The PDK used here is IHP SG13G2 with a modified .lib file: the timing, capacitance and power values were changed, while the .lef, .gds and wire RC files are unchanged. All results below are for the modified .lib, and differ from what the original PDK gives.

### config.mk
export PLATFORM = ihp-sg13g2
export DESIGN_NAME = phase2_driver
export DESIGN_NICKNAME = d
export VERILOG_FILES = /design/src/rtl/vault_pkg.sv /design/src/rtl/phase2_driver.sv
export SDC_FILE = /design/constraint.sdc
export NUM_CORES = 1
export LEC_CHECK = 0
export ABC_CLOCK_PERIOD_IN_PS = 1600
export BUFFER_PORTS_ARGS = -buffer_cell sg13g2_buf_2
export CORE_MARGIN = 22
export CORE_UTILIZATION = 25
export DETAILED_ROUTE_END_ITERATION = 12
export LIB_FILES = /design/modified/sg13g2_stdcell_typ_1p20V_25C.lib
export PLACE_DENSITY = 0.4
export SETUP_SLACK_MARGIN = 0.2
export SLEW_MARGIN = 15
export SYNTH_ARGS = -nofsm -noshare
export SYNTH_HDL_FRONTEND = slang
export SYNTH_SLANG_ARGS = --single-unit
### constraint.sdc
create_clock -name clk -period 1.6 [get_ports clk]
set_clock_uncertainty 0.15 [all_clocks]
set_input_delay 0.16 -clock clk [delete_from_list [all_inputs] [get_ports clk]]
set_output_delay 0.16 -clock clk [all_outputs]
set_load 0.005 [all_outputs]
### src/rtl/vault_pkg.sv
// Shared types and constants for the vault phase-2 driver.
// The GAP state exists only when PHASE2_DRIVER_RETRY_EN is defined.
package vault_pkg;

  localparam int unsigned CODE_W     = 4;
  localparam int unsigned RETRY_MAX  = 3;
  localparam int unsigned GAP_CYCLES = 2;

  typedef enum logic [2:0] {
    ST_IDLE  = 3'd0,
    ST_DRIVE = 3'd1,
`ifdef PHASE2_DRIVER_RETRY_EN
    ST_GAP   = 3'd2,
`endif
    ST_PASS  = 3'd3,
    ST_FAIL  = 3'd4
  } state_t;

endpackage

### src/rtl/phase2_driver.sv
// Presents a captured code to the phase-2 checker and reports pass/fail.
// Optional retry with switch-clearing gaps: define PHASE2_DRIVER_RETRY_EN.
module phase2_driver
  import vault_pkg::*;
#(
  parameter int HOLD_TIMEOUT = 16,
  parameter int FAIL_GRACE   = 2
) (
  input  logic              clk,
  input  logic              reset,
  input  logic              start,
  input  logic [CODE_W-1:0] code_in,
  input  logic              phase2_done,
  input  logic              phase2_fail,
  output logic [CODE_W-1:0] switch_out,
  output logic              busy,
  output logic              pass,
  output logic              fail
);

  localparam logic [4:0] TIMEOUT_CNT = 5'(HOLD_TIMEOUT - 1);
  localparam logic [4:0] GRACE_CNT   = 5'(FAIL_GRACE);

  state_t              state_r;
  state_t              next_state_s;
  logic [4:0]          cnt_r;
  logic [4:0]          cnt_next_s;
  logic [CODE_W-1:0]   code_r;
  logic [CODE_W-1:0]   code_next_s;
  logic [CODE_W-1:0]   switch_r;
  logic [CODE_W-1:0]   switch_next_s;
  logic                busy_r;
  logic                busy_next_s;
  logic                pass_r;
  logic                pass_next_s;
  logic                fail_r;
  logic                fail_next_s;
  logic                attempt_fail_s;

`ifdef PHASE2_DRIVER_RETRY_EN
  localparam logic [4:0] GAP_LAST  = 5'(GAP_CYCLES - 1);
  localparam logic [1:0] RETRY_LIM = 2'(RETRY_MAX);
  logic [1:0]          retry_r;
  logic [1:0]          retry_next_s;
`endif

  // State and datapath registers
  always_ff @(posedge clk or posedge reset) begin
    if (reset) begin
      state_r  <= ST_IDLE;
      cnt_r    <= 5'd0;
      code_r   <= {CODE_W{1'b0}};
      switch_r <= {CODE_W{1'b0}};
      busy_r   <= 1'b0;
      pass_r   <= 1'b0;
      fail_r   <= 1'b0;
`ifdef PHASE2_DRIVER_RETRY_EN
      retry_r  <= 2'd0;
`endif
    end else begin
      state_r  <= next_state_s;
      cnt_r    <= cnt_next_s;
      code_r   <= code_next_s;
      switch_r <= switch_next_s;
      busy_r   <= busy_next_s;
      pass_r   <= pass_next_s;
      fail_r   <= fail_next_s;
`ifdef PHASE2_DRIVER_RETRY_EN
      retry_r  <= retry_next_s;
`endif
    end
  end

  // Next-state decode; done outranks both fail and timeout
  always_comb begin
    next_state_s   = state_r;
    attempt_fail_s = 1'b0;
    case (state_r)
      ST_IDLE: begin
        if (start) next_state_s = ST_DRIVE;
        else       next_state_s = ST_IDLE;
      end
      ST_DRIVE: begin
        if (phase2_done) begin
          next_state_s = ST_PASS;
        end else if ((phase2_fail && (cnt_r >= GRACE_CNT)) || (cnt_r == TIMEOUT_CNT)) begin
          attempt_fail_s = 1'b1;
`ifdef PHASE2_DRIVER_RETRY_EN
          if (retry_r < RETRY_LIM) next_state_s = ST_GAP;
          else                     next_state_s = ST_FAIL;
`else
          next_state_s = ST_FAIL;
`endif
        end else begin
          next_state_s = ST_DRIVE;
        end
      end
`ifdef PHASE2_DRIVER_RETRY_EN
      ST_GAP: begin
        if (cnt_r == GAP_LAST) next_state_s = ST_DRIVE;
        else                   next_state_s = ST_GAP;
      end
`endif
      ST_PASS: next_state_s = ST_IDLE;
      ST_FAIL: next_state_s = ST_IDLE;
      default: next_state_s = ST_IDLE;
    endcase
  end

  // Next register values; outputs are decoded from the next state so they are registered
  always_comb begin
    cnt_next_s    = 5'd0;
    code_next_s   = code_r;
    switch_next_s = {CODE_W{1'b0}};
    if ((next_state_s == state_r) && (state_r != ST_IDLE)) cnt_next_s = cnt_r + 5'd1;
    else                                                  cnt_next_s = 5'd0;
    if ((state_r == ST_IDLE) && start) code_next_s = code_in;
    else                               code_next_s = code_r;
    if (next_state_s == ST_DRIVE) switch_next_s = code_next_s;
    else                          switch_next_s = {CODE_W{1'b0}};
    busy_next_s = (next_state_s != ST_IDLE);
    pass_next_s = (next_state_s == ST_PASS);
    fail_next_s = (next_state_s == ST_FAIL);
  end

`ifdef PHASE2_DRIVER_RETRY_EN
  // Retry count: cleared in IDLE, bumped on each retried failure
  always_comb begin
    retry_next_s = retry_r;
    if (state_r == ST_IDLE)                       retry_next_s = 2'd0;
    else if (attempt_fail_s && (next_state_s == ST_GAP)) retry_next_s = retry_r + 2'd1;
    else                                          retry_next_s = retry_r;
  end
`endif

  assign switch_out = switch_r;
  assign busy       = busy_r;
  assign pass       = pass_r;
  assign fail       = fail_r;

endmodule
### ihp-sg13g2_excerpts/config.mk
# Some lines of ihp-sg13g2/config.mk
# A value set with ?= is a default, which the design's own settings replace.
export DONT_USE_CELLS += \
sg13g2_lgcp_1 \
sg13g2_sighold \
sg13g2_slgcp_1 \
sg13g2_dfrbp_2
export CORE_MARGIN ?= 17.5
export PLACE_DENSITY ?= 0.65
export MIN_ROUTING_LAYER    ?= Metal2
export MAX_ROUTING_LAYER    ?= Metal5
### ihp-sg13g2_excerpts/tech.lef
# Some lines of ihp-sg13g2/lef/sg13g2_tech.lef
LAYER Metal2
  TYPE ROUTING ;
  DIRECTION VERTICAL ;
  PITCH 0.48 ;
  WIDTH 0.20 ;
END Metal2
LAYER Metal3
  TYPE ROUTING ;
  DIRECTION HORIZONTAL ;
  PITCH 0.42 ;
  WIDTH 0.20 ;
END Metal3
LAYER Metal4
  TYPE ROUTING ;
  DIRECTION VERTICAL ;
  PITCH 0.48 ;
  WIDTH 0.20 ;
END Metal4
LAYER Metal5
  TYPE ROUTING ;
  DIRECTION HORIZONTAL ;
  PITCH 0.42 ;
  WIDTH 0.20 ;
END Metal5
# Some lines of ihp-sg13g2/lef/sg13g2_stdcell.lef
SITE CoreSite
  CLASS CORE ;
  SIZE 0.48 BY 3.78 ;
END CoreSite
### ihp-sg13g2_excerpts/setRC.tcl
# Some lines of ihp-sg13g2/setRC.tcl
# kohm/um and pF/um, for estimates until the routed wires are extracted.
set_layer_rc -layer Metal2 -resistance 2.53519E-03 -capacitance 1.69121E-04
set_layer_rc -layer Metal3 -resistance 1.54329E-03 -capacitance 1.82832E-04
set_layer_rc -layer Metal4 -resistance 6.31424E-04 -capacitance 1.66454E-04
set_layer_rc -layer Metal5 -resistance 6.84051E-04 -capacitance 8.57431E-05
set_wire_rc -signal -resistance 2.07259E-03 -capacitance 1.73072E-04
set_wire_rc -clock -resistance 2.48603E-03 -capacitance 1.44812E-04
### ihp-sg13g2_excerpts/modified/cells.lib
/* modified .lib (not the original values) */
/* Excerpt of the modified library that the flow read. It holds, for a selection of cell families,
   the type with the most total area after synthesis of the first run. Some cells of the worst setup
   path after layout of the first run are included. Some of that path's arcs have their delay table,
   with only the index points near the path's slews and loads. Where several tables fit an arc's
   edges, the slowest sets its delay; tables that set no delay on this path are left out. The other
   tables are samples, cut to their first index points. Everything else is left out. */
/* /design/modified/sg13g2_stdcell_typ_1p20V_25C.lib (modified) */
library (sg13g2_stdcell_typ_1p20V_25C) {
  delay_model : table_lookup;
  capacitive_load_unit (1,pf);
  leakage_power_unit : "1pW";
  time_unit : "1ns";
  voltage_unit : "1V";
  nom_voltage : 1.2;
  power_lut_template (POWER_7x7ds1) {
    variable_1 : input_transition_time;
    variable_2 : total_output_net_capacitance;
  }
  lu_table_template (TIMING_DELAY_7x7ds1) {
    variable_1 : input_net_transition;
    variable_2 : total_output_net_capacitance;
  }
  power_lut_template (passive_POWER_7x1ds1) {
    variable_1 : input_transition_time;
  }
  cell (sg13g2_a22oi_1) {
    area : 10.8486;
    cell_leakage_power : 258.289;
    pin (Y) {
      direction : "output";
      function : "!((A1*A2)+(B1*B2))";
      max_capacitance : 0.3;
      timing () {
        related_pin : "A1";
        timing_sense : negative_unate;
        timing_type : combinational;
        cell_rise (TIMING_DELAY_7x7ds1) {
          index_1 ("0.0186, 0.0966");
          index_2 ("0.001, 0.0234");
          values ( \
            "0.0443417, 0.152151", \
            "0.067263, 0.179462" \
          );
        }
      }
    }
    pin (A1) {
      direction : "input";
      capacitance : 0.00291739;
    }
    pin (A2) {
      direction : "input";
      capacitance : 0.00290995;
    }
    pin (B1) {
      direction : "input";
      capacitance : 0.0028556;
    }
    pin (B2) {
      direction : "input";
      capacitance : 0.00283447;
    }
  }
  cell (sg13g2_and2_1) {
    area : 9.072;
    pin (X) {
      direction : "output";
      function : "(A*B)";
      max_capacitance : 0.3;
      timing () {
        related_pin : "B";
        timing_sense : positive_unate;
        timing_type : combinational;
        cell_rise (TIMING_DELAY_7x7ds1) {
          index_1 ("0.0966, 0.174");
          index_2 ("0.001, 0.0234");
          values ( \
            "0.134352, 0.226266", \
            "0.162175, 0.255671" \
          );
        }
      }
    }
    pin (A) {
      direction : "input";
      capacitance : 0.00244086;
    }
    pin (B) {
      direction : "input";
      capacitance : 0.00243468;
    }
  }
  cell (sg13g2_and3_1) {
    area : 12.7008;
    cell_leakage_power : 346.122;
    pin (X) {
      direction : "output";
      function : "(A*B*C)";
      max_capacitance : 0.3;
    }
    pin (A) {
      direction : "input";
      capacitance : 0.00243429;
    }
    pin (B) {
      direction : "input";
      capacitance : 0.00241383;
    }
    pin (C) {
      direction : "input";
      capacitance : 0.00242158;
    }
  }
  cell (sg13g2_buf_4) {
    area : 14.5152;
    pin (X) {
      direction : "output";
      function : "A";
      max_capacitance : 1.2;
      timing () {
        related_pin : "A";
        timing_sense : positive_unate;
        timing_type : combinational;
        cell_fall (TIMING_DELAY_7x7ds1) {
          index_1 ("0.0966, 0.174");
          index_2 ("0.001, 0.0936, 0.156");
          values ( \
            "0.123808, 0.204668, 0.248775", \
            "0.154411, 0.237858, 0.281925" \
          );
        }
      }
    }
    pin (A) {
      direction : "input";
      capacitance : 0.00377619;
    }
  }
  cell (sg13g2_buf_8) {
    area : 23.5872;
    cell_leakage_power : 872.789;
    pin (X) {
      direction : "output";
      function : "A";
      max_capacitance : 2.4;
    }
    pin (A) {
      direction : "input";
      capacitance : 0.0087371;
    }
  }
  cell (sg13g2_dfrbpq_1) {
    area : 48.9888;
    cell_leakage_power : 1235.45;
    pin (Q) {
      direction : "output";
      function : "IQ";
      max_capacitance : 0.3;
      timing () {
        related_pin : "CLK";
        timing_sense : non_unate;
        timing_type : rising_edge;
        cell_fall (TIMING_DELAY_7x7ds1) {
          index_1 ("0.0186, 0.0966");
          index_2 ("0.001, 0.0234");
          values ( \
            "0.199028, 0.269762", \
            "0.247543, 0.31844" \
          );
        }
      }
    }
    pin (CLK) {
      direction : "input";
      capacitance : 0.00254811;
      internal_power () {
        rise_power (passive_POWER_7x1ds1) {
          index_1 ("0.0186, 0.0966");
          values ( \
            "0.0149132, 0.0143917" \
          );
        }
      }
    }
    pin (D) {
      direction : "input";
      capacitance : 0.00130605;
    }
    pin (RESET_B) {
      direction : "input";
      capacitance : 0.00467973;
    }
    ff (IQ,IQN) {
      clear : "RESET_B'";
      clocked_on : "CLK";
      next_state : "D";
    }
  }
  cell (sg13g2_inv_1) {
    area : 5.4432;
    cell_leakage_power : 143.647;
    pin (Y) {
      direction : "output";
      function : "!(A)";
      max_capacitance : 0.3;
      timing () {
        related_pin : "A";
        timing_sense : negative_unate;
        timing_type : combinational;
        cell_rise (TIMING_DELAY_7x7ds1) {
          index_1 ("0.0186, 0.0966, 0.174");
          index_2 ("0.001, 0.0234");
          values ( \
            "0.0240607, 0.0993294", \
            "0.0466051, 0.149033", \
            "0.0578674, 0.188405" \
          );
        }
      }
    }
    pin (A) {
      direction : "input";
      capacitance : 0.00369901;
    }
  }
  cell (sg13g2_nand2_1) {
    area : 7.2576;
    cell_leakage_power : 202.302;
    pin (Y) {
      direction : "output";
      function : "!(A*B)";
      max_capacitance : 0.3;
      timing () {
        related_pin : "A";
        timing_sense : negative_unate;
        timing_type : combinational;
        cell_rise (TIMING_DELAY_7x7ds1) {
          index_1 ("0.0186, 0.0966, 0.174");
          index_2 ("0.001, 0.0234, 0.039");
          values ( \
            "0.031578, 0.120736, 0.180833", \
            "0.0607508, 0.180023, 0.242264", \
            "0.0753092, 0.226998, 0.296673" \
          );
        }
      }
      internal_power () {
        related_pin : "B";
        rise_power (POWER_7x7ds1) {
          index_1 ("0.0186, 0.0966");
          index_2 ("0.001, 0.0234");
          values ( \
            "0.00214833, 0.00231082", \
            "0.00198032, 0.00216089" \
          );
        }
      }
    }
    pin (A) {
      direction : "input";
      capacitance : 0.00303023;
    }
    pin (B) {
      direction : "input";
      capacitance : 0.00312703;
    }
  }
  cell (sg13g2_nor4_1) {
    area : 10.8864;
    cell_leakage_power : 125.7;
    pin (Y) {
      direction : "output";
      function : "!(A+B+C+D)";
      max_capacitance : 0.3;
      timing () {
        related_pin : "B";
        timing_sense : negative_unate;
        timing_type : combinational;
        cell_rise (TIMING_DELAY_7x7ds1) {
          index_1 ("0.0186, 0.0966");
          index_2 ("0.001, 0.0234, 0.039");
          values ( \
            "0.149814, 0.510052, 0.757428", \
            "0.183647, 0.545544, 0.79373" \
          );
        }
      }
    }
    pin (A) {
      direction : "input";
      capacitance : 0.00406198;
    }
    pin (B) {
      direction : "input";
      capacitance : 0.00408408;
    }
    pin (C) {
      direction : "input";
      capacitance : 0.00404237;
    }
    pin (D) {
      direction : "input";
      capacitance : 0.00385232;
    }
  }
  cell (sg13g2_o21ai_1) {
    area : 9.072;
    cell_leakage_power : 260.878;
    pin (Y) {
      direction : "output";
      function : "!((A1+A2)*B1)";
      max_capacitance : 0.3;
      timing () {
        related_pin : "A1";
        timing_sense : negative_unate;
        timing_type : combinational;
        cell_rise (TIMING_DELAY_7x7ds1) {
          index_1 ("0.0186, 0.0966");
          index_2 ("0.001, 0.0234, 0.039");
          values ( \
            "0.0835519, 0.279534, 0.41373", \
            "0.119185, 0.32004, 0.45459" \
          );
        }
      }
      timing () {
        related_pin : "B1";
        timing_sense : negative_unate;
        timing_type : combinational;
        when : "(!A1 * A2)";
        cell_fall (TIMING_DELAY_7x7ds1) {
          index_1 ("0.0186, 0.0966");
          index_2 ("0.001, 0.0234");
          values ( \
            "0.0381656, 0.156776", \
            "0.0641484, 0.206131" \
          );
        }
      }
      internal_power () {
        related_pin : "B1";
        rise_power (POWER_7x7ds1) {
          index_1 ("0.0186, 0.0966");
          index_2 ("0.001, 0.0234, 0.039");
          values ( \
            "0.0024166, 0.00314943, 0.00313855", \
            "0.00219775, 0.00281263, 0.00286824" \
          );
        }
      }
    }
    pin (A1) {
      direction : "input";
      capacitance : 0.00360756;
    }
    pin (A2) {
      direction : "input";
      capacitance : 0.00357444;
    }
    pin (B1) {
      direction : "input";
      capacitance : 0.0034343;
    }
  }
  cell (sg13g2_xor2_1) {
    area : 14.5152;
    cell_leakage_power : 216.236;
    pin (X) {
      direction : "output";
      function : "(A^B)";
      max_capacitance : 0.3;
      timing () {
        related_pin : "A";
        timing_sense : non_unate;
        timing_type : combinational;
        cell_rise (TIMING_DELAY_7x7ds1) {
          index_1 ("0.0186, 0.0966, 0.174");
          index_2 ("0.001, 0.0234");
          values ( \
            "0.0916129, 0.297441", \
            "0.13625, 0.349077", \
            "0.163566, 0.392543" \
          );
        }
      }
    }
    pin (A) {
      direction : "input";
      capacitance : 0.0052282;
    }
    pin (B) {
      direction : "input";
      capacitance : 0.00467341;
    }
  }
}
The following results are with the modified .lib, not the original.
# Word-level counts from Yosys, hierarchy flattened
# Cells that the tools add are included.
word_totals:
  ff_bits: 19
  latch_bits: 0
  ramBits: 0
  mem_bits_ro: 0
  elab_cells: 29
  memories: 0
op_classes:
  addsub: 1
  mul: 0
  div_mod_pow: 0
  n_lt_le_gt_ge: 1
  eq_ne: 6
  shifts: 0
  muxes: 7
  n_bitwise: 0
  n_reduce_logical: 7
ops:
  columns: ["operator", "n"]
  rows:
  - ["$mux 4", 2]
  - ["$eq 3x1->1 const B", 2]
  - ["$mux 3", 2]
  - ["$pmux 3 s2", 1]
  - ["$reduce_bool 3->1", 2]
  - ["$add 5x1->5 const B", 1]
  - ["$eq 5x4->1 const B", 1]
  - ["$ge 5x2->1 const B", 1]
  - ["$mux 5", 1]
  - ["$eq 3x2->1 const B", 1]
  - ["$eq 3x3->1", 1]
  - ["$eq 3x3->1 const B", 1]
  - ["$logic_and 1x1->1", 3]
  - ["$logic_not 3->1", 1]
  - ["$logic_or 1x1->1", 1]
  - ["$mux 1", 1]

# Longest topological paths before layout
# Gate-level depths: netlist of the first run.
depth:
  ltp_word: 9
  mapped_depth: 5

# Least setup slack after synthesis of the first run
# No wires, ideal clock.
synth_path:
  path_kind: "register -> register"
  startpoint: "register cnt_r[0]"
  endpoint: "register fail_r (netlist: fail)"
  setup_time_ns: 0.156
  arrival_ns: 1.019
  required_ns: 1.294
  path_slack_ns: 0.275
  path_stages_with_launch: 5
  n_path_buf: 1
  synth_period_minus_slack_ns: 1.325
  path_cell_list: "dfrbpq_1 nand4_1 o21ai_1 buf_8 and2_1"
synth_between:
  elab_chain_len: 7
  word_cells_on_any_way: 8
  cone_classes: "1 x order compare; 2 x eq/ne; 3 x mux; 2 x reduce/logical"
synth_lines:
  columns: ["item", "line_no", "text"]
  rows:
  - ["start, declared", "phase2_driver.sv:26", "logic [4:0] cnt_r;"]
  - ["start signal, assigned", "phase2_driver.sv:62", "cnt_r <= cnt_next_s;"]
  - ["$ge 5x2->1", "phase2_driver.sv:86", "end else if ((phase2_fail && (cnt_r >= GRACE_CNT)) || (cnt_r == TIMEOUT_CNT)) begin"]
  - ["$logic_and 1x1->1", "phase2_driver.sv:86", null]
  - ["$logic_or 1x1->1 (*)", "phase2_driver.sv:86", null]
  - ["$mux 3 (*)", "phase2_driver.sv:86", null]
  - ["$mux 3 (*)", "phase2_driver.sv:84", "if (phase2_done) begin"]
  - ["$pmux 3 s2 (*)", "phase2_driver.sv:78", "case (state_r)"]
  - ["$eq 3x3->1 (*)", "phase2_driver.sv:123", "fail_next_s = (next_state_s == ST_FAIL);"]
  - ["net fail_next_s", "phase2_driver.sv:37", "logic fail_next_s;"]
  - ["end signal, assigned", "phase2_driver.sv:67", "fail_r <= fail_next_s;"]
  - ["end, declared", "phase2_driver.sv:36", "logic fail_r;"]
# The timed path passes the listed nets; every way through them passes the cells marked *.

# Worst setup path after layout of the first run
layout_path:
  startpoint: "register cnt_r[4]"
  endpoint: "register cnt_r[2]"
layout_between:
  elab_chain_len: 9
  word_cells_on_any_way: 10
  cone_classes: "1 x order compare; 2 x eq/ne; 4 x mux; 3 x reduce/logical"
layout_lines:
  columns: ["item", "line_no", "text"]
  rows:
  - ["$ge 5x2->1", "phase2_driver.sv:86", null]
  - ["$logic_and 1x1->1", "phase2_driver.sv:86", null]
  - ["$logic_or 1x1->1 (*)", "phase2_driver.sv:86", null]
  - ["$mux 3 (*)", "phase2_driver.sv:86", null]
  - ["$mux 3 (*)", "phase2_driver.sv:84", null]
  - ["$pmux 3 s2 (*)", "phase2_driver.sv:78", null]
  - ["$eq 3x3->1 (*)", "phase2_driver.sv:115", "if ((next_state_s == state_r) && (state_r != ST_IDLE)) cnt_next_s = cnt_r + 5'd1;"]
  - ["$logic_and 1x1->1 (*)", "phase2_driver.sv:115", null]
  - ["$mux 5 (*)", "phase2_driver.sv:115", null]
  - ["net cnt_next_s[2]", "phase2_driver.sv:27", "logic [4:0] cnt_next_s;"]
# Marked as above.

# Cells and area after synthesis of the first run, for the excerpt's cell types
synth_cells_by_type:
  columns: ["cell_type", "n", "total_area_um2"]
  rows:
  - ["dfrbpq_1", 17, 832.8]
  - ["o21ai_1", 11, 99.8]
  - ["nand2_1", 10, 72.6]
  - ["nor4_1", 5, 54.4]
  - ["xor2_1", 3, 43.5]
  - ["inv_1", 6, 32.7]
  - ["and3_1", 2, 25.4]
  - ["buf_8", 1, 23.6]
  - ["and2_1", 2, 18.1]
  - ["buf_4", 1, 14.5]
  - ["a22oi_1", 1, 10.8]
  - ["other types (7)", 9, 99.8]
  - ["total", 68, 1328.1]

# Cell delays on the worst setup path of the routed design of the first run
# Loads are pin plus wire capacitance. Wire resistance can move a delay away from a plain table lookup.
layout_launch:
  path_kind: "register -> register"
  launch_clock_arrival_ns: 0.2451
layout_arcs:
  columns: ["cell_type", "arc", "edges", "input_wire_delay_ns", "in_slew_ns", "load_cap_pF", "arc_delay_ns"]
  rows:
  - ["dfrbpq_1", "CLK -> Q", "rise -> fall", 0.0000, 0.0507, 0.0176, 0.2715]
  - ["o21ai_1", "A1 -> Y", "fall -> rise", 0.0001, 0.0799, 0.0066, 0.1612]
  - ["and2_1", "B -> X", "rise -> rise", 0.0001, 0.1264, 0.0046, 0.1599]
  - ["o21ai_1", "B1 -> Y", "rise -> fall", 0.0000, 0.0449, 0.0112, 0.1046]
  - ["buf_4", "A -> X", "fall -> fall", 0.0001, 0.1102, 0.0349, 0.1588]
  - ["nor4_1", "B -> Y", "fall -> rise", 0.0002, 0.0525, 0.0044, 0.2186]
layout_capture:
  arrival_ns: 1.3204
  required_ns: 1.4802
  path_slack_ns: 0.1598

The following results are with the modified .lib, not the original.
==> results.md, run 1 <==
* Run status: complete, no violations
* Initial core utilization at 25.5%
* Comb power frac at 16.0%
* First-pass GRT wire length at 3700 microns
* Die Wd at 117 microns
* Synth Warn # at 1
* Number of tapcells at 0
* Post-layout util at 31.5%
* Placed Cells at 86
* Grt ovf at 0
* Crit start category: register
* Pwr/cell area at 958 nW/um^2
* I/O Buffers at 15
* RR Startpoint: cnt_r[4]
* Row cnt at 19
* Crit path largest cell delay at 270 ps
* Top cells by area, synth: dfrbpq_1, o21ai_1, nand2_1
* Critical Path End Type: register
* Detailed Route Iter0 Violations at 36
* Hold Slack at 3.86 ps
* Hold violation count in the final report at 0
* Most common cell after layout, fill and taps aside: buf_2
* Die height at 117 microns
* Final period utilization at 90.0%
* R2R cell count at 5
* Hold path cells at 3
* Final slew viol count at 0
* Register area share after synthesis at 62.7%
* Max Clock Freq at 694 MHz
* Crit. path cell count at 5
* Antenna diodes at 0
* Arrival @ worst endpoint at 1320 ps
* Clk root buf: buf_4
* Net Sw Power at 0.270 mW
* Max-fanout violation count at 0
* Min cycle time layout at 1440 ps
* Final setup fails at 0
* Worst hold path type: in -> reg
* Most frequent cells in the layout: buf_2, dfrbpq_1, o21ai_1
* Worst Hold End: switch_out[3]
* CTS tree: done
* Max_slew headroom at 90.5%
* RSZ-0062 raised after global routing: yes
* Vias in the first global route at 597
* Avg Cell Area, Syn at 19.5 sq um
* Worst path cell trace: o21ai_1, and2_1, o21ai_1, buf_4, nor4_1
* Post-place setup slack at 80.2 ps
* Flop pwr share at 67.1%
* Share of cells above drive strength 1 at 34.7%
* Clock share of power at 17.0%
* Final WS setup at 160 ps
* Routed WL per cell at 25.5 microns
* Worst Min Path Start: code_in[3]
* Number of clock sinks at 17
* Syn nets at 77
* Overall power at 1.57 mW
* Worst skew pair latency at 250 ps
* Max-Cap Viols at 0
* CP required at 1480 ps
* Hold Buf Count CTS at 0
* DP Area at 1460 sq um
* TritonCTS Buffers at 5
* Yosys top cell by area: dfrbpq_1
* DR pass1 iterations at 4
* Finished Layout Cells at 101
* Pint at 1.30 mW
* Setup TNS at 0 ps
* Clock transition at path regs at 50 ps
* Vias at 569
* FF-to-FF End: cnt_r[2]
* IO Pins at 16
* Yosys reg bits at 17
* Total track usage at 2.69%
* Switching Share at 17.2%
* Worst setup path category: reg -> reg
* Peak VDD IR at 3.88 mV
* Synthesized cell area at 1330 sq um
* # H-tree levels at 2
* Placed wire-length estimate at 1760 microns
* Largest net degree at the start of global routing at 9
* Routed WL at 2580 microns
* CTS Buffer Depth at 2
* Initial antenna violation count at 0
* Antenna Nets Post-Route at 0
* Post-route cell area at 1640 sq um
* CP dominant cell by count: o21ai_1
* CP top delay family: simple AND/OR/NAND/NOR gates
* Critical-path top delay cell: dfrbpq_1
* Die ar. at 13700 sq um
* Flop2flop setup slack at 160 ps
* Slew @ Worst Pin at 238 ps
* Lkg Pwr at 298 nW
* Netlist cell types at 18
* WP buf/inv at 1
* Share of the synthesized area in the top cell type at 62.7%
* RD Place Congestion at 0.473
* Final nets at 109
* CP max FO at 7
* Core region area at 5210 sq um
* Layout area overhead at 23.6%
* Via density at 5.63
* DRC at 0
* Synth Instances at 68
[area by class of cell]
class,instances,area [sq um]
repair buffers,28,249
flip-flops and latches,17,842
multi-input cells,42,419
clock buffers,8,99.8
fillers,353,3560
inverters,6,32.7
[registers in the layout (all words and copies together) (netlist names)]
register,flops
fail,1
busy,1
code_r,4
state_r,1
cnt_r,5
pass,1
switch_out,4
[routing by layer]
layer	routed length [microns]	vias up	part of all wire [%]	GRT usage, %
Metal3	1090	4	42	4.10
Metal5	0	-	0	0
Metal1	-	309	-	-
Metal2	1470	256	57	7.03
Metal4	28	0	1.1	0
[power by group through the flow]
stage          clock, mW  combinational [mW]  sequential [mW]
6_report           0.267               0.251             1.06
5_1_grt            0.291               0.285             1.06
4_1_cts            0.271               0.235             1.06
3_5_place_dp           0               0.230             1.07
3_3_place_gp           0               0.232             1.07
2_1_floorplan          0               0.150             1.06
[logic make-up after synthesis]
family | Yosys count | synth area share, %
and+or+nand+nor | 26 | 18.6
xor gates and xnor gates | 4 | 4.37
DFF | 17 | 62.7
buffers and inverters | 9 | 6.01
AOI/OAI and AO/OA | 12 | 8.33
[worst max path at each step]
stage,from,end,slack (ps)
after floorplan,cnt_r[0],fail,280
after global placement,cnt_r[0],fail,90
after detailed placement,cnt_r[0],fail,80
after CTS,cnt_r[2],fail,160
after global routing,cnt_r[3],fail,30
final,cnt_r[4],cnt_r[2],160
[synthesized netlist by cell type]
cell type	instances
dfrbpq_1	17
o21ai_1	11
nand2_1	10
inv_1	6
nor4_1	5
xor2_1	3
and2_1	2
and3_1	2
nand3_1	2
nor2_1	2
a22oi_1	1
buf_2	1
buf_4	1
buf_8	1
nand2_2	1
nand4_1	1
nor4_2	1
xnor2_1	1
[tightest hold or removal path, delay by kind of cell]
family | cells | cell delay [ps]
compound gates | 1 | 60
simple gates | 1 | 60
buf+inv | 1 | 70
[repair_timing]
action / 4_1_cts / 5_1_grt
setup buffers: 1 / 6
setup endpoints to repair: 15 / 15
resized for setup: 3 / 7
pin swaps: 2 / 8
No activity file was read; power rests on OpenSTA's default activity.
==> run 2, diff against run 1 <==
--- a/config.mk
+++ b/config.mk
@@ -12,7 +12,7 @@
 export DETAILED_ROUTE_END_ITERATION = 12
 export LIB_FILES = /design/modified/sg13g2_stdcell_typ_1p20V_25C.lib
 export PLACE_DENSITY = 0.4
-export SETUP_SLACK_MARGIN = 0.2
+export SETUP_SLACK_MARGIN = 0.1
 export SLEW_MARGIN = 15
 export SYNTH_ARGS = -nofsm -noshare
 export SYNTH_HDL_FRONTEND = slang
The following results are with the modified .lib, not the original.
==> run 2 against run 1 <==
Global-route usage about the same. Sequential cell count unchanged. Worst hold slack got worse by 2.7 ps. Combinational power is 5% lower. First-iteration DRC count decreased by 31%. Critical path depth unchanged. Die area unchanged. Critical path type unchanged.
==> results.md, run 2 (synthesis gave the netlist of run 1 again) <==
* Run status: complete, no violations (unchanged)
* Detailed Route Iter0 Violations at 25 (was 36)
* Via density at 5.81 (was 5.63)
* RR Startpoint: cnt_r[4] (unchanged)
* Setup TNS at 0 ps (unchanged)
* Antenna diodes at 0 (unchanged)
* TritonCTS Buffers at 5 (unchanged)
* Number of tapcells at 0 (unchanged)
* Crit start category: register (unchanged)
* Lkg Pwr at 299 nW (was 298 nW)
* Overall power at 1.56 mW (was 1.57 mW)
* IO Pins at 16 (unchanged)
* Most common cell after layout, fill and taps aside: buf_2 (unchanged)
* Max Clock Freq at 701 MHz (was 694 MHz)
* CP dominant cell by count: o21ai_1 (unchanged)
* Critical-path top delay cell: dfrbpq_1 (unchanged)
* Hold path cells at 3 (unchanged)
* Max_slew headroom at 85.7% (was 90.5%)
* Hold Buf Count CTS at 0 (unchanged)
* First-pass GRT wire length at 3690 microns (was 3700 microns)
* # H-tree levels at 2 (unchanged)
* Worst hold path type: in -> reg (unchanged)
* Vias at 575 (was 569)
* Arrival @ worst endpoint at 1310 ps (was 1320 ps)
* Core region area at 5210 sq um (unchanged)
* Top reg by flops: cnt_r (unchanged)
* Die height at 117 microns (unchanged)
* Hold violation count in the final report at 0 (unchanged)
* DR pass1 iterations at 4 (unchanged)
* Max-Cap Viols at 0 (unchanged)
* Most frequent cells in the layout: buf_2, dfrbpq_1, o21ai_1 (unchanged)
* Pwr/cell area at 963 nW/um^2 (was 958 nW/um^2)
* RSZ-0062 raised after global routing: no (was yes)
* RD Place Congestion at 0.473 (unchanged)
* Vias in the first global route at 595 (was 597)
* FF-to-FF End: cnt_r[2] (unchanged)
* WL Metal2 at 1410 microns (was 1470 microns)
* Initial antenna violation count at 0 (unchanged)
* Total track usage at 2.68% (was 2.69%)
* CP max FO at 7 (unchanged)
* Worst setup path category: reg -> reg (unchanged)
* CP required at 1480 ps (about the same)
* DRC at 0 (unchanged)
* Initial core utilization at 25.5% (unchanged)
* CTS tree: done (unchanged)
* Worst skew pair latency at 240 ps (was 250 ps)
* Number of clock sinks at 17 (unchanged)
* Worst Min Path Start: code_in[3] (unchanged)
* Worst path cell trace: o21ai_1, and2_1, o21ai_1, buf_4, nor4_1 (unchanged)
* Placed wire-length estimate at 1760 microns (unchanged)
* Largest net degree at the start of global routing at 9 (unchanged)
* CTS Buffer Depth at 2 (unchanged)
* Die Wd at 117 microns (unchanged)
* Final nets at 107 (was 109)
* Clock transition at path regs at 50 ps (about the same)
* R2R cell count at 5 (unchanged)
* Final slew viol count at 0 (unchanged)
* Critical Path End Type: register (unchanged)
* Flop2flop setup slack at 170 ps (was 160 ps)
* Share of cells above drive strength 1 at 32.3% (was 34.7%)
* Max reg flops at 5 (unchanged)
* WL Metal3 at 1090 microns (about the same)
* I/O Buffers at 15 (unchanged)
* Clk root buf: buf_4 (unchanged)
* Routed WL per cell at 25.7 microns (was 25.5 microns)
* Grt ovf at 0 (unchanged)
* Max-fanout violation count at 0 (unchanged)
* Crit path largest cell delay at 270 ps (about the same)
* Final setup fails at 0 (unchanged)
* Die ar. at 13700 sq um (unchanged)
* Worst Hold End: switch_out[3] (unchanged)
* Routed WL at 2550 microns (was 2580 microns)
* Final period utilization at 89.1% (was 90.0%)
* Metal4 wire len at 42 microns (was 28 microns)
* Min cycle time layout at 1430 ps (was 1440 ps)
* Peak VDD IR at 3.88 mV (about the same)
* Row cnt at 19 (unchanged)
* Slew @ Worst Pin at 359 ps (was 238 ps)
* Antenna Nets Post-Route at 0 (unchanged)
* Layout area overhead at 21.7% (was 23.6%)
## run 2: cell types whose count changed in the layout (fill, tap and decap cells not counted)
cell      previous run  this run
dfrbpq_1            12        13
buf_4                7         6
dfrbpq_2             5         4
buf_2               20        19
## run 2: final cells by class
cell class | instances | area (sq um)
fill | 355 | 3590
sequential | 17 | 840
multi-input combinational | 42 | 419
timing repair buffer | 26 | 225
clock buffer | 8 | 99.8
inverter | 6 | 32.7
## run 2: worst max path at each step
stage,startpoint,end,slack [ps],depth (start not counted)
detailed placement,cnt_r[0],fail,80,4
global placement,cnt_r[0],fail,90,4
floorplan,cnt_r[0],fail,280,4
finish,cnt_r[4],cnt_r[2],170,5
global route,cnt_r[4],cnt_r[2],40,5
CTS,cnt_r[0],fail,110,4
## run 2: stage by stage
step | worst slack, ps | util [%] | cell area, sq um | instances | hold WS (ps)
floorplan | 275 | - | 1330 | 68 | 160
global placement | 94.9 | 28.1 | 1460 | 86 | 227
detailed placement | 80.2 | 28.1 | 1460 | 86 | 235
CTS | 109 | 30.0 | 1560 | 94 | 3.27
global route | 38.1 | 31.1 | 1620 | 99 | 6.75
finish | 174 | 31.1 | 1620 | 99 | 1.15
## run 2: worst max-delay path: cells and delay by family (launching register included)
| family | cells | cell delay (ps) |
|---|---|---|
| simple gates | 2 | 380 |
| flops | 1 | 270 |
| compound gates | 2 | 260 |
| buf+inv | 1 | 160 |
## run 2: report_power, final
part	switching [mW]	internal [mW]
sequential	0.0405	1.01
combinational	0.123	0.116
clock	0.104	0.160
total	0.268	1.29
## run 2: metal layers
metal	vias to the layer above	track usage [%]	share of wire (%)
Metal2	257	6.99	56
Metal5	-	0	0
Metal3	12	4.10	43
Metal4	0	0	1.6
Metal1	306	-	-
## run 2: timing repair
item | in CTS | in global routing
setup buffers | 0 | 5
pin swaps | 0 | 2
resized for setup | 1 | 6
cloned | 0 | 0
setup endpoints to repair | 6 | 15
==> run 3, diff against run 2 <==
--- a/config.mk
+++ b/config.mk
@@ -5,6 +5,7 @@
 export SDC_FILE = /design/constraint.sdc
 export NUM_CORES = 1
 export LEC_CHECK = 0
+export ABC_AREA = 1
 export ABC_CLOCK_PERIOD_IN_PS = 1600
 export BUFFER_PORTS_ARGS = -buffer_cell sg13g2_buf_2
 export CORE_MARGIN = 22
@@ -12,7 +13,7 @@
 export DETAILED_ROUTE_END_ITERATION = 12
 export LIB_FILES = /design/modified/sg13g2_stdcell_typ_1p20V_25C.lib
 export PLACE_DENSITY = 0.4
-export SETUP_SLACK_MARGIN = 0.1
+export SETUP_SLACK_MARGIN = 0.4
 export SLEW_MARGIN = 15
 export SYNTH_ARGS = -nofsm -noshare
 export SYNTH_HDL_FRONTEND = slang
The following results are with the modified .lib, not the original.
==> run 3 against run 2 <==
Register-to-register slack gained 70 ps. Sequential power is essentially flat. Sequential share of layout area shrank 6.9 points. Wire length grew 3.8%. Synthesized area shrank 2.2%. Combinational power grew 58%. Via count grew 6.1%. Sequential cell count is the same. Maximum frequency grew 5.5%. First-iteration DRC count grew 48%. Critical endpoint is now cnt_r[0].
==> results.md, run 3 <==
* Vias at 610 (was 575)
* Final setup fails at 0 (unchanged)
* Pwr/cell area at 910 nW/um^2 (was 963 nW/um^2)
* CP max FO at 5 (was 7)
* Initial core utilization at 26.5% (was 25.5%)
* Slew @ Worst Pin at 209 ps (was 359 ps)
* CTS tree: done (unchanged)
* DRC at 0 (unchanged)
* Most frequent cells in the layout: buf_2, dfrbpq_1, buf_1 (was buf_2, dfrbpq_1, o21ai_1)
* Placed wire-length estimate at 1720 microns (was 1760 microns)
* Final WS setup at 249 ps (was 174 ps)
* Via density at 5.08 (was 5.81)
* Simple-Gate Fraction of Synth Area at 17.6% (was 18.6%)
* Post-place setup slack at 197 ps (was 80.2 ps)
* Yosys top cell by area: dfrbpq_1 (unchanged)
* Max-Cap Viols at 0 (unchanged)
* RSZ-0062 raised after global routing: yes (was no)
* Netlist cell types at 14 (was 18)
* Share of the synthesized area in the top cell type at 64.1% (was 62.7%)
* Layout area overhead at 43.6% (was 21.7%)
* Row cnt at 18 (was 19)
* I/O Buffers at 15 (unchanged)
* Number of tapcells at 0 (unchanged)
* Worst setup path category: reg -> reg (unchanged)
* Worst Hold End: code_r[1] (was switch_out[3])
* Most common cell after layout, fill and taps aside: buf_2 (unchanged)
* Die ar. at 13500 sq um (was 13700 sq um)
* TritonCTS Buffers at 5 (unchanged)
* Share of cells above drive strength 1 at 44.2% (was 32.3%)
* IO Pins at 16 (unchanged)
* Synthesized cell area at 1300 sq um (was 1330 sq um)
* Worst hold path type: in -> reg (unchanged)
* Number of clock sinks at 17 (unchanged)
* Core region area at 4900 sq um (was 5210 sq um)
* Arrival @ worst endpoint at 1280 ps (was 1310 ps)
* Clk root buf: buf_4 (unchanged)
* Multiplexer area fraction after synthesis at 0% (unchanged)
* Run status: complete, no violations (unchanged)
* DR pass1 iterations at 4 (unchanged)
* CTS Buffer Depth at 2 (unchanged)
* Clock transition at path regs at 50 ps (about the same)
* Largest net degree at the start of global routing at 8 (was 9)
* Placed Cells at 92 (was 86)
* Hold violation count in the final report at 0 (unchanged)
* Register area share after synthesis at 64.1% (was 62.7%)
* Initial antenna violation count at 0 (unchanged)
* Final nets at 128 (was 107)
* Yosys reg bits at 17 (unchanged)
* Xor/xnor share of the synthesized area at 3.35% (was 4.37%)
* Synth Warn # at 1 (unchanged)
* RD Place Congestion at 0.491 (was 0.473)
* Synth Instances at 72 (was 68)
* Flop2flop setup slack at 250 ps (was 170 ps)
* Crit start category: register (unchanged)
* Top reg by flops: cnt_r (unchanged)
* Die Wd at 116 microns (was 117 microns)
* Top sig layer: Metal4 (unchanged)
* Die height at 116 microns (was 117 microns)
* Vias in the first global route at 620 (was 595)
* Hold Slack at 10.8 ps (was 1.15 ps)
* # H-tree levels at 2 (unchanged)
* Worst Min Path Start: code_in[1] (was code_in[3])
* Grt ovf at 0 (unchanged)
* Critical Path End Type: register (unchanged)
* Fraction of the mapped netlist area in compound gates at 8.66% (was 8.33%)
* Most frequent cells after synthesis: dfrbpq_1, inv_1, nand2_1 (was dfrbpq_1, o21ai_1, nand2_1)
* Final slew viol count at 0 (unchanged)
* Detailed Route Iter0 Violations at 37 (was 25)
* Max-fanout violation count at 0 (unchanged)
* Worst skew pair latency at 240 ps (about the same)
* Antenna diodes at 0 (unchanged)
* Max Clock Freq at 740 MHz (was 701 MHz)
* CP required at 1530 ps (was 1480 ps)
* First-pass GRT wire length at 4030 microns (was 3690 microns)
* Lkg Pwr at 258 nW (was 299 nW)
* Routed WL at 2650 microns (was 2550 microns)
* Finished Layout Cells at 120 (was 99)
* Final period utilization at 84.4% (was 89.1%)
* Largest family of logic cells by synthesized area: simple AND/OR/NAND/NOR gates (unchanged)
* Metal4 wire len at 54 microns (was 42 microns)
* Syn nets at 81 (was 77)
* Avg Cell Area, Syn at 18.0 sq um (was 19.5 sq um)
* Total track usage at 2.92% (was 2.68%)
* Max_slew headroom at 91.7% (was 85.7%)
* Max reg flops at 5 (unchanged)
* Most numerous cell in the Yosys netlist: dfrbpq_1 (unchanged)
* Antenna Nets Post-Route at 0 (unchanged)
* Min cycle time layout at 1350 ps (was 1430 ps)
* WL Metal2 at 1440 microns (was 1410 microns)
* Peak VDD IR at 6.42 mV (was 3.88 mV)
* Hold path cells at 3 (unchanged)
* FF-to-FF End: cnt_r[0] (was cnt_r[2])
* Top cells by area, synth: dfrbpq_1, inv_1, nand2_1 (was dfrbpq_1, o21ai_1, nand2_1)
* Overall power at 1.70 mW (was 1.56 mW)
* Synth Flop Type: dfrbpq_1 (unchanged)
* Routed WL per cell at 22.0 microns (was 25.7 microns)
* R2R cell count at 9 (was 5)
* Setup TNS at 0 ps (unchanged)
* RR Startpoint: cnt_r[1] (was cnt_r[4])
* WL Metal3 at 1150 microns (was 1090 microns)
run 3: cell count changes in the layout (fill, tap and decap cells not counted), moves of 6 or more:
cell           delta
dlygate4sd3_1     +6
inv_1             +6
nand2_1          -10
nand2_2           +8
nor2_1            +7
o21ai_1          -11
run 3: cell families after synthesis:
group / after synthesis
buffers and inverters: 15
flip-flops: 17
AO/OA/AOI/OAI: 10
AND/OR/NAND/NOR: 27
XOR/XNOR: 3
run 3: power by group:
part           total [mW]  internal (mW)  switching, mW
Combinational       0.377          0.204          0.173
Clock               0.261          0.160          0.101
Sequential           1.06           1.03         0.0271
Total                1.70           1.40          0.301
run 3: layout make-up:
class | count | area (sq um)
flip-flops and latches | 17 | 840
repair buffers | 40 | 403
fillers | 332 | 3030
inverters | 15 | 87.1
clock buffers | 8 | 99.8
multi-input cells | 40 | 435
run 3: routing by layer:
layer   track usage (%)  vias to the layer above
Metal1                -                      337
Metal2             7.87                      261
Metal3             4.29                       12
Metal4                0                        0
Metal5                0                        -
run 3: worst max-delay path, cell delays in order, from the launching register on:
cell	delay, ps
dfrbpq_2	250
buf_1	90
nor2_1	90
a21oi_1	70
inv_1	50
a21oi_1	70
inv_2	60
nand3_1	120
buf_4	150
nor2_1	80
run 3: worst max path at each step:
stage | slack (ps) | startpoint | cells past startpoint | to
after floorplan | 320 | fail | 4 | cnt_r[0]
after CTS | 270 | cnt_r[1] | 8 | cnt_r[1]
final | 250 | cnt_r[1] | 9 | cnt_r[0]
after global placement | 210 | cnt_r[3] | 7 | cnt_r[1]
after global routing | 140 | cnt_r[1] | 8 | cnt_r[1]
after detailed placement | 200 | cnt_r[0] | 7 | cnt_r[2]
run 3: metrics by stage:
stage          util [%]  area (sq um)
3_3_place_gp       30.1          1480
2_1_floorplan         -          1300
5_1_grt            38.1          1870
6_report           38.1          1870
4_1_cts            36.4          1790
3_5_place_dp       30.1          1480
run 3: what timing repair did:
action | in CTS | in global routing
setup endpoints to repair | 16 | 16
hold buffers | 5 | 1
setup buffers | 14 | 0
resized for setup | 8 | 18
cloned | 0 | 0
pin swaps | 4 | 7
endpoints found under the hold margin | 4 | 1
